<file path="src/rtl/ghr_ckpt_pkg.sv">
// Shared branch-history definitions for the GHR checkpoint controller.
// Provides the history length, checkpoint depth/tag widths, the bus
// typedefs built from them, and the history shift helper.
package ghr_ckpt_pkg;

  localparam int unsigned GHR_WIDTH  = 5;
  localparam int unsigned CKPT_DEPTH = 8;
  localparam int unsigned CKPT_TAG_W = $clog2(CKPT_DEPTH);

  typedef logic [GHR_WIDTH-1:0]  ghr_bus_t;
  typedef logic [CKPT_TAG_W-1:0] ckpt_tag_t;
  // Pointer/count width carries one extra wrap bit to tell full from empty.
  typedef logic [CKPT_TAG_W:0]   ckpt_cnt_t;

  // Shift a direction into a history; callers pass only the bits that survive.
  function automatic ghr_bus_t ghr_push(input logic [GHR_WIDTH-2:0] keep, input logic dir);
    return {keep, dir};
  endfunction

endpackage

</file>
<file path="src/rtl/ghr_ckpt_ram.sv">
// Checkpoint storage: DEPTH x WIDTH flop array, one synchronous write port
// and one asynchronous read port. Contents are not reset.
//   clk_i    clock
//   we_i     write enable
//   waddr_i  write index
//   wdata_i  write data
//   raddr_i  read index
//   rdata_o  read data (combinational)
module ghr_ckpt_ram #(
  parameter int unsigned DEPTH = 8,
  parameter int unsigned WIDTH = 4,
  parameter int unsigned AW    = 3
) (
  input  logic             clk_i,
  input  logic             we_i,
  input  logic [AW-1:0]    waddr_i,
  input  logic [WIDTH-1:0] wdata_i,
  input  logic [AW-1:0]    raddr_i,
  output logic [WIDTH-1:0] rdata_o
);

  logic [WIDTH-1:0] mem_q [DEPTH];

  always_ff @(posedge clk_i) begin
    if (we_i) begin
      mem_q[waddr_i] <= wdata_i;
    end
  end

  assign rdata_o = mem_q[raddr_i];

endmodule

</file>
<file path="src/rtl/ghr_ckpt_ctrl.sv">
// Speculative global-history controller with per-branch checkpoints.
// ID shifts predictions into ghr_spec and checkpoints the pre-shift history;
// an EX mispredict restores from the checkpoint and squashes younger branches;
// commit maintains ghr_arch, which a flush copies back into ghr_spec.
//   clk, rst (sync, active-low)
//   pred_valid/pred_taken -> pred_ready, pred_tag   : ID prediction handshake
//   res_valid/res_tag/res_mispred/res_taken         : EX resolve
//   commit_valid/commit_taken                       : in-order retire
//   flush                                           : discard speculative state
//   ghr_spec, ghr_arch, ckpt_count                  : history / occupancy outputs
module ghr_ckpt_ctrl
  import ghr_ckpt_pkg::*;
(
  input  logic                  clk,
  input  logic                  rst,
  input  logic                  pred_valid,
  input  logic                  pred_taken,
  output logic                  pred_ready,
  output logic [CKPT_TAG_W-1:0] pred_tag,
  input  logic                  res_valid,
  input  logic [CKPT_TAG_W-1:0] res_tag,
  input  logic                  res_mispred,
  input  logic                  res_taken,
  input  logic                  commit_valid,
  input  logic                  commit_taken,
  input  logic                  flush,
  output logic [GHR_WIDTH-1:0]  ghr_spec,
  output logic [GHR_WIDTH-1:0]  ghr_arch,
  output logic [CKPT_TAG_W:0]   ckpt_count
);

  localparam ckpt_cnt_t CNT_ONE  = ckpt_cnt_t'(1);
  localparam ckpt_cnt_t CNT_FULL = ckpt_cnt_t'(CKPT_DEPTH);

  ckpt_cnt_t head_q, head_d, tail_q, tail_d, count;
  ghr_bus_t  spec_q, spec_d, arch_q, arch_d;
  ckpt_tag_t res_off;
  logic      res_live, mispred, accept, push, commit_ok;
  // The checkpoint MSB is always shifted out on restore, so it is never stored.
  logic [GHR_WIDTH-2:0] ckpt_rd;

  ghr_ckpt_ram #(
    .DEPTH (CKPT_DEPTH),
    .WIDTH (GHR_WIDTH-1),
    .AW    (CKPT_TAG_W)
  ) u_ram (
    .clk_i   (clk),
    .we_i    (push),
    .waddr_i (tail_q[CKPT_TAG_W-1:0]),
    .wdata_i (spec_q[GHR_WIDTH-2:0]),
    .raddr_i (res_tag),
    .rdata_o (ckpt_rd)
  );

  always_comb begin
    count      = tail_q - head_q;
    pred_ready = (count != CNT_FULL);
    accept     = pred_valid & pred_ready;
    // Live iff the tag's distance from head is below the occupancy.
    res_off    = res_tag - head_q[CKPT_TAG_W-1:0];
    res_live   = ({1'b0, res_off} < count);
    mispred    = res_valid & res_mispred & res_live;
    commit_ok  = commit_valid & (count != '0);
    head_d     = head_q + ckpt_cnt_t'(commit_ok);
    arch_d     = commit_ok ? ghr_push(arch_q[GHR_WIDTH-2:0], commit_taken) : arch_q;
    // A prediction coincident with flush or mispredict is wrong-path.
    push       = accept & ~flush & ~mispred;
    spec_d     = spec_q;
    tail_d     = tail_q;
    if (flush) begin
      spec_d = arch_d;
      tail_d = head_d;
    end else if (mispred) begin
      spec_d = ghr_push(ckpt_rd, res_taken);
      tail_d = head_q + {1'b0, res_off} + CNT_ONE;
    end else if (push) begin
      spec_d = ghr_push(spec_q[GHR_WIDTH-2:0], pred_taken);
      tail_d = tail_q + CNT_ONE;
    end
  end

  always_ff @(posedge clk) begin
    if (!rst) begin
      head_q <= '0;
      tail_q <= '0;
      spec_q <= '0;
      arch_q <= '0;
    end else begin
      head_q <= head_d;
      tail_q <= tail_d;
      spec_q <= spec_d;
      arch_q <= arch_d;
    end
  end

  assign pred_tag   = tail_q[CKPT_TAG_W-1:0];
  assign ghr_spec   = spec_q;
  assign ghr_arch   = arch_q;
  assign ckpt_count = count;

endmodule
</file>
<file path="config.mk">
export PLATFORM = ihp-sg13g2
export DESIGN_NAME = ghr_ckpt_ctrl
export DESIGN_NICKNAME = d
export VERILOG_FILES = /design/src/rtl/ghr_ckpt_pkg.sv /design/src/rtl/ghr_ckpt_ram.sv /design/src/rtl/ghr_ckpt_ctrl.sv
export SDC_FILE = /design/constraint.sdc
export NUM_CORES = 1
export LEC_CHECK = 0
export ABC_AREA = 1
export BUFFER_PORTS_ARGS = -buffer_cell sg13g2_buf_2
export CAP_MARGIN = 20
export CORE_AREA = 18 18 114 117
export CTS_BUF_LIST = sg13g2_buf_8
export DETAILED_ROUTE_END_ITERATION = 7
export DIE_AREA = 0 0 132 135
export PLACE_DENSITY = 0.86
export SLEW_MARGIN = 20
export SYNTH_ARGS = -nofsm -noshare
export SYNTH_HDL_FRONTEND = slang
export SYNTH_SLANG_ARGS = --single-unit
</file>
<file path="constraint.sdc">
create_clock -name clk -period 1.8 [get_ports clk]
set_input_delay 0.36 -clock clk [delete_from_list [all_inputs] [get_ports clk]]
set_output_delay 0.36 -clock clk [all_outputs]
set_load 0.02 [all_outputs]
</file>
# After elaboration in Yosys (flattened, before gate mapping)

Memories as Yosys holds them, arrays and structs flattened.
Cells that the tools add are included.

Muxes and demuxes: 9
Bitwise logic cells: 8
Reduce and logical (&&, ||, !) cells: 2
Order comparisons: 1
Eq/ne operators: 1
Add/subtract/negate cells: 6

Operators by type and width:

| operator            | number |
|---|---|
| $mux 5              | 4 |
| $mux 4              | 3 |
| $add 4x1->4 const B | 2 |
| $and 1x1->1         | 6 |
| $add 4x1->4         | 1 |
| $add 4x3->4         | 1 |
| $lt 3x4->1          | 1 |
| $ne 4x4->1 const B  | 1 |
| $reduce_bool 4->1   | 1 |
| $sub 4x4->4         | 1 |
| $reduce_bool 3->1   | 1 |
| $sub 3x3->3         | 1 |
| $mux 1              | 2 |
| $not 1->1           | 2 |

Memory bits (writable): 32
Word-level logic and storage cells: 32
Memories: 1
Output and inout bits: 18
Bits of input ports: 13
Register bits after elaboration: 18

Memory list:

| memory      | depth | bits a word | rd ports | clocked after Yosys merged registers in | wr ports | RTL line           | RTL |
|---|---|---|---|---|---|---|---|
| u_ram.mem_q | 8     | 4           | 1        | 0                                       | 1        | ghr_ckpt_ram.sv:22 | `logic [WIDTH-1:0] mem_q [DEPTH];` |

# Longest topological paths before layout

Gate-level depths: netlist of run 1.

Depth after elaboration: 8
Mapped depth: 18
Mapped depth without buffers: 17

# Modules after synthesis

Synthesis of run 1 repeated with hierarchy kept, for this count alone.

Cell total of the unflattened synthesis: 418
Area, all modules: 5624.6 sq um

By module, submodules not included:

| module        | sequential area each (sq um) | cells each | instances | area an instance (sq um) |
|---|---|---|---|---|
| ghr_ckpt_ram  | 1567.6                       | 217        | 1         | 3053.6 |
| ghr_ckpt_ctrl | 881.8                        | 201        | 1         | 2571.0 |

# Worst setup path before layout of run 1

Ideal clock, no wire load.

Kind: reg-to-reg
From: register tail_q[0]
To: memory u_ram.mem_q[0][0]
Path buffers: 0
Data arrival time: 1.482 ns
Cell stages (with the launch flop): 12
Setup time: 0.130 ns
Slack: 0.188 ns
Clock period less this slack: 1.612 ns
Required time: 1.670 ns
Cells stage by stage: dfrbpq_1 -> inv_2 -> nand2_1 -> a21oi_2 -> xnor2_1 -> nor2_1 -> nand2_1 -> and2_1 -> nand3_1 -> nor2_2 -> nand2_2 -> o21ai_1

Cells in the longest elaborated chain, start to end: 7
Elaborated cells on any way between the ends: 10
Classes of those cells: 1 x add/sub; 1 x order compare; 1 x eq/ne; 2 x mux; 5 x bitwise

Ends and longest elaborated chain:

| what                         | RTL line            | RTL |
|---|---|---|
| start, declared              | ghr_ckpt_ctrl.sv:35 | `ckpt_cnt_t head_q, head_d, tail_q, tail_d, count;` |
| start signal, assigned       | ghr_ckpt_ctrl.sv:90 | `tail_q <= tail_d;` |
| $sub 4x4->4                  | ghr_ckpt_ctrl.sv:56 | `count = tail_q - head_q;` |
| named net ckpt_count[2]      | ghr_ckpt_ctrl.sv:29 | `output logic [CKPT_TAG_W:0] ckpt_count` |
| $ne 4x4->1                   | ghr_ckpt_ctrl.sv:57 | `pred_ready = (count != CNT_FULL);` |
| named net pred_ready         | ghr_ckpt_ctrl.sv:18 | `output logic pred_ready,` |
| $and 1x1->1                  | ghr_ckpt_ctrl.sv:58 | `accept = pred_valid & pred_ready;` |
| $and 1x1->1 (2 in a row)     | ghr_ckpt_ctrl.sv:67 | `push = accept & ~flush & ~mispred;` |
| $mux 1                       | ghr_ckpt_ram.sv:25  | `if (we_i) begin` |
| $mux 1 (not written as such) | ghr_ckpt_ram.sv:26  | `mem_q[waddr_i] <= wdata_i;` |
| end, declared                | ghr_ckpt_ram.sv:22  |  |

The timed path passes the listed nets, and every way through them passes these cells.

# Worst setup path in the final report of run 1

From: input res_tag[1]
To: memory u_ram.mem_q[0][1]

Cells in the longest elaborated chain, start to end: 7

Ends and longest elaborated chain:

| what                         | RTL line            | RTL |
|---|---|---|
| start, declared              | ghr_ckpt_ctrl.sv:21 | `input logic [CKPT_TAG_W-1:0] res_tag,` |
| $sub 3x3->3                  | ghr_ckpt_ctrl.sv:60 | `res_off = res_tag - head_q[CKPT_TAG_W-1:0];` |
| $lt 3x4->1                   | ghr_ckpt_ctrl.sv:61 | `res_live = ({1'b0, res_off} < count);` |
| $and 1x1->1                  | ghr_ckpt_ctrl.sv:62 | `mispred = res_valid & res_mispred & res_live;` |
| $not 1->1                    | ghr_ckpt_ctrl.sv:67 |  |
| $and 1x1->1                  | ghr_ckpt_ctrl.sv:67 |  |
| $mux 1                       | ghr_ckpt_ram.sv:25  |  |
| $mux 1 (not written as such) | ghr_ckpt_ram.sv:26  |  |

No other way between the ends.

==> flow_summary.json, run 1 <==
{
  "status": "finished clean",
  "wire_per_inst_um": 20.0,
  "totalWireLength_um": 10300,
  "firstDrtPassIters": 4,
  "yosysUniqueCellTypes": 24,
  "root_buffer": "buf_8",
  "period_share_pct": 93.9,
  "timing.rr.start": "head_q[1]$_SDFF_PN0_",
  "wl_metal3_um": 4330,
  "numClockSinks": 50,
  "wl_metal2_um": 5480,
  "final-seq-area_um2": 2460,
  "tap_cells": 0,
  "critPathLaunch": "res_tag[1]",
  "finalNetCount": 523,
  "clkTransAtPathRegs_ns": 0.03,
  "drc": 0,
  "ant_nets": 0,
  "synth_seq_cells": 50,
  "cts_inserted_buffers": 9,
  "cts_tree": "built",
  "syn_to_final_growth_pct": 19.4,
  "die_height_um": 135,
  "vdd_drop_max_uv": 9740,
  "io_buffers": 30,
  "synth_top_cell_by_area": "dfrbpq_1",
  "required_ns": 1.83,
  "drive_above_1_share_pct": 14.2,
  "viasPerCell": 5.52,
  "diodes": 0,
  "synth_area_um2": 5370,
  "min_path_type": "reg -> reg",
  "fin_area_um2": 6420,
  "syn_area_per_cell_um2": 13.5,
  "multi_input_area_um2": 2520,
  "drv_fanout": 0,
  "synth_flop_cell": "dfrbpq_1",
  "cts_buffer_depth": 2,
  "h-tree-depth": 3,
  "hpwl_um": 8180,
  "antenna_found_initial": 0,
  "power.density_nw_per_um2": 631,
  "ys_seq_area_share_pct": 45.6,
  "die_w_um": 132,
  "fmax_mhz": 592,
  "total_power_uw": 4050,
  "yosysTopAreaCellShare_pct": 45.6,
  "clk_latency_ns": 0.17,
  "row_count": 25,
  "grt_pass1_vias": 2789,
  "finalClockSkew_ns": 0.00388,
  "synthTopCellsByCount": "nand2_1, o21ai_1, dfrbpq_1, inv_1, nor2_1",
  "p_leak_uw": 0.191,
  "grt_pass1_wl_um": 16600,
  "dieArea_um2": 17800,
  "grt_usage_pct": 8.19,
  "top_layer": "Metal4",
  "io_pins": 31,
  "gp_congestion": 0.481,
  "worstMarginPinSlew_ns": 0.240,
  "fillers": 475,
  "cp-start-kind": "primary input",
  "grt_overflow": 0,
  "path_class": "in -> reg",
  "end_kind": "register",
  "final_max_slew_viol_count": 0,
  "maxCapViolCount": 0,
  "hold_viol_final": 0,
  "arrival_ns": 1.72,
  "synth_most_common_cell": "nand2_1",
  "routed-wl-metal4_um": 483,
  "drt_iter0_drc": 189,
  "vias": 2838,
  "grt_max_degree": 9,
  "synthTopCellsByArea": "dfrbpq_1, o21ai_1, nand2_1",
  "core_area_um2": 9030,
  "tns_ns": 0,
  "relSlewSlack_pct": 90.4,
  "synth_cells": 399,
  "setup_viol": 0,
  "fin_crit_ns": 1.69,
  "initial_utilization_pct": 59.5,
  "rsz0062_at_grt": "true",
  "synth_warnings": 1,
  "placed_area_um2": 6060,
  "worstPathMaxFanout": 8,
  "hold_start": "u_ram.mem_q[4][3]$_DFFE_PP_"
}
sequential cells by signal, summed over array words and instances (netlist names):
signal and flops:
u_ram.mem_q 32, ghr_arch 5, ghr_spec 5, head_q 4, tail_q 4
cell usage in the layout (no fill, tap or decap):
cell | Yosys | routed
nand4_1 | 1 | 1
nor3_1 | 4 | 4
xnor2_1 | 10 | 10
xor2_1 | 4 | 4
dfrbpq_1 | 50 | 46
a21oi_2 | 1 | 1
buf_1 | 10 | 33
o21ai_1 | 66 | 66
nand2_1 | 79 | 77
and2_2 | 0 | 1
dfrbpq_2 | 0 | 4
nand2b_1 | 4 | 4
nand2_2 | 14 | 16
a21oi_1 | 28 | 28
inv_4 | 0 | 2
tiehi | 1 | 50
nor2b_1 | 1 | 1
nand3_1 | 26 | 26
and2_1 | 3 | 2
buf_2 | 2 | 31
inv_2 | 4 | 3
inv_1 | 42 | 47
nand3b_1 | 2 | 2
buf_8 | 2 | 11
nor2_1 | 41 | 40
nor2_2 | 3 | 4
repair_timing:
action	in CTS	in global routing
setup buffers	0	9
endpoints found under the setup margin	0	40
gates resized for setup	0	14
hold buffers	0	0
metal layers:
layer,vias up,track usage (%)
Metal1,1497,-
Metal2,1261,21.8
Metal3,80,12.2
Metal4,0,0.218
Metal5,-,0
where the power goes:
group / switching, uW / total [uW] / internal, uW
logic: 800 / 1290 / 485
registers: 138 / 2110 / 1970
clock network: 278 / 656 / 378
total: 1220 / 4050 / 2830
final cells by class:
class	count	share of cell area, %
clock buffers	9	3.31
clock inverters	6	0.509
inverters	46	4.15
multi-input cells	287	39.3
flip-flops and latches	50	38.3
tie cells	50	5.65
repair buffers	66	8.85
kinds of logic after synthesis:
group	Yosys count	synth area share [%]
compound gates	95	16.1
xor+xnor	14	3.78
flops	50	45.6
buf+inv	61	7.63
other cells	1	0.135
simple gates	178	26.7
worst paths after layout:
check	to	slack, ns	cells past startpoint
hold / removal	u_ram.mem_q[4][3]$_DFFE_PP_	0.29	2
setup reg to reg	u_ram.mem_q[0][1]$_DFFE_PP_	0.12	13
hold reg to reg	u_ram.mem_q[4][3]$_DFFE_PP_	0.29	2
setup / recovery	u_ram.mem_q[0][1]$_DFFE_PP_	0.11	14
per-stage QoR:
step	hold WS, ns	std cells	util [%]	setup slack (ns)
after floorplan	0.268	448	-	0.188
after global placement	0.279	490	67.2	0.0434
after detailed placement	0.281	490	67.2	-0.0380
after CTS	0.291	505	69.9	0.0203
after global routing	0.301	514	71.1	-0.0315
final	0.289	514	71.1	0.110
worst max-delay path: stages:
cell     delay [ns]
buf_8          0.06
xnor2_1        0.15
nand2_2        0.11
nand2_2        0.05
nand2_2        0.06
nand2_2        0.04
nand2_1        0.05
nand2_1        0.04
nand3_1        0.11
nand2_2        0.07
nand3_1        0.15
nor2_2         0.17
nand2_2        0.17
o21ai_1        0.13
Power figures use the tool's default switching activity.
==> inputs of run 2 (changes only) <==
Settings changed: CORE_AREA 18 18 114 117 to 18 18 115 118, CTS_BUF_LIST sg13g2_buf_8 to unset, DIE_AREA 0 0 132 135 to 0 0 133 136, PLACE_DENSITY 0.86 to 0.85.
==> run 2 against run 1 <==
  * Worst setup slack better by 0.022 ns
  * Maximum frequency increased by 1.3%
  * Utilization down 4.2 points
  * Sequential cell count unchanged
  * Clock skew grew 0.00089 ns
  * Worst hold slack gained 0.0064 ns
  * Cell count up 0.58%
  * Routed wire length increased by 1.2%
  * Non-clock buffer count rose by 3
  * Largest cell class unchanged
  * Largest power group unchanged
==> flow_summary.json, run 2 (synthesis gave the netlist of run 1 again) <==
{
  "status": "finished clean",
  "numClockSinks": 50,
  "mostFrequentLayoutCell": "nand2_1",
  "fmax_mhz": 600,
  "p_leak_uw": 0.218,
  "grt.metal4_usage_pct": 0.135,
  "hold_start": "u_ram.mem_q[4][3]$_DFFE_PP_",
  "cts_tree": "built",
  "clkTransAtPathRegs_ns": 0.05,
  "io_pins": 31,
  "timing.rr.start": "head_q[1]$_SDFF_PN0_",
  "power.density_nw_per_um2": 604,
  "r2r_end": "u_ram.mem_q[1][0]$_DFFE_PP_",
  "period_share_pct": 92.6,
  "fin_crit_ns": 1.67,
  "totalWireLength_um": 10400,
  "grt_max_degree": 9,
  "hold_path_depth": 2,
  "min_path_type": "reg -> reg",
  "path_class": "reg -> reg",
  "finalClockSkew_ns": 0.00477,
  "r2r_cells": 13,
  "diodes": 0,
  "tap_cells": 0,
  "drv_fanout": 0,
  "setup_viol": 0,
  "maxCapViolCount": 0,
  "dieArea_um2": 18100,
  "cp-start-kind": "register",
  "cpMostUsedCell": "nand2_2",
  "initial_utilization_pct": 56.7,
  "root_buffer": "buf_4",
  "grt_pass1_vias": 2721,
  "fin_area_um2": 6340,
  "grt_pass1_wl_um": 16500,
  "wire_per_inst_um": 20.1,
  "drc": 0,
  "required_ns": 1.90,
  "arrival_ns": 1.76,
  "rsz0062_at_grt": "true",
  "fin_ws_ns": 0.133,
  "multi_input_area_um2": 2530,
  "cp.buffers_inverters": 0,
  "h-tree-depth": 3,
  "crit_chain": "xnor2_1 > nand2_2 > nand2_2 > nand2_2 > nand2_2 > nand2_1 > nand2_1 > nand3_1 > nand2_2 > nand3_1 > nor2_2 > nand2_2 > o21ai_1",
  "ant_nets": 0,
  "drt_iter0_drc": 205,
  "layout_common_cells": "nand2_1, o21ai_1, tiehi",
  "final-seq-area_um2": 2460,
  "hold_viol_final": 0,
  "worstMarginPinSlew_ns": 0.222,
  "row_count": 26,
  "hpwl_um": 8270,
  "cts_buffer_depth": 2,
  "relSlewSlack_pct": 91.2,
  "placed_area_um2": 6070,
  "post-route-util_pct": 66.9,
  "regMostFlops": "u_ram.mem_q",
  "cts_inserted_buffers": 9,
  "clk_latency_ns": 0.23,
  "grt_overflow": 0,
  "end_kind": "register",
  "gp_congestion": 0.465,
  "cp_slowest_stage_delay_ns": 0.24,
  "busiest_layer": "Metal2",
  "core_area_um2": 9480,
  "postCtsHoldBufs": 0,
  "die_w_um": 133,
  "pre_cts_ws_ns": -0.0284,
  "largest_register_ffs": 32,
  "regToRegSetupSlack_ns": 0.13,
  "viasPerCell": 5.40,
  "worstPathMaxFanout": 8,
  "final_max_slew_viol_count": 0,
  "die_height_um": 136,
  "drive_above_1_share_pct": 14.5,
  "metal3_usage_pct": 11.8,
  "vdd_drop_max_uv": 3710,
  "slowest_stage": "dfrbpq_2",
  "fillers": 514,
  "io_buffers": 30,
  "antenna_found_initial": 0,
  "cp_top_family": "simple AND/OR/NAND/NOR gates",
  "worst_hold_path.endpoint": "u_ram.mem_q[4][3]$_DFFE_PP_",
  "total_power_uw": 3830,
  "finalNetCount": 526,
  "grt_usage_pct": 8.15,
  "metal2_usage_pct": 22.2,
  "firstDrtPassIters": 4,
  "vias": 2791,
  "syn_to_final_growth_pct": 18.1
}
==> run 2: changes by cell type in the layout (fill, tap and decap cells not counted), sizes merged <==
cell / before / now
buf: 75 / 78
==> run 2: worst max-delay path by stage <==
stage                                 startpoint                     endpoint  slack [ns]  cells past startpoint
after floorplan           tail_q[0]$_SDFFE_PN0P_  u_ram.mem_q[0][0]$_DFFE_PP_        0.19                     11
after global placement                res_tag[1]  u_ram.mem_q[1][3]$_DFFE_PP_        0.05                     13
after detailed placement              res_tag[1]  u_ram.mem_q[1][3]$_DFFE_PP_       -0.03                     14
after CTS                   head_q[1]$_SDFF_PN0_  u_ram.mem_q[1][3]$_DFFE_PP_        0.04                     13
after global routing        head_q[1]$_SDFF_PN0_  u_ram.mem_q[1][2]$_DFFE_PP_       -0.04                     13
final                       head_q[1]$_SDFF_PN0_  u_ram.mem_q[1][0]$_DFFE_PP_        0.13                     13
==> run 2: layout make-up <==
type	count	area share (%)
Multi-Input combinational cell	287	39.8
Clock buffer	9	2.06
Inverter	46	4.06
Tie cell	50	5.72
Clock inverter	6	0.515
Sequential cell	50	38.7
Timing Repair Buffer	69	9.09
==> run 2: stage by stage <==
stage | cells | hold slack (ns) | setup TNS, ns
3_5_place_dp | 491 | 0.286 | -0.136
5_1_grt | 517 | 0.309 | -0.246
4_1_cts | 506 | 0.300 | 0
2_1_floorplan | 448 | 0.268 | 0
3_3_place_gp | 491 | 0.278 | 0
6_report | 517 | 0.295 | 0
==> run 2: tightest hold or removal path: stages (launching register included) <==
cell and delay [ns]:
dfrbpq_1 0.19, nand2_1 0.04, o21ai_1 0.04
==> run 2: power breakdown <==
| group | internal (uW) | total, uW | switching, uW |
|---|---|---|---|
| Combinational | 485 | 1300 | 810 |
| Sequential | 1960 | 2100 | 136 |
| Clock | 194 | 440 | 245 |
| Total | 2640 | 3830 | 1190 |
==> run 2: repair_timing <==
item                                    in CTS  in global routing
setup buffers                                0                 11
endpoints found under the setup margin       0                 38
endpoints found under the hold margin        0                  0
resized for setup                            0                 11
==> run 2: metal layers <==
| metal | routed length, um | vias up |
|---|---|---|
| Metal1 | - | 1503 |
| Metal2 | 5790 | 1219 |
| Metal3 | 4260 | 67 |
| Metal4 | 358 | 2 |
| Metal5 | 6 | - |
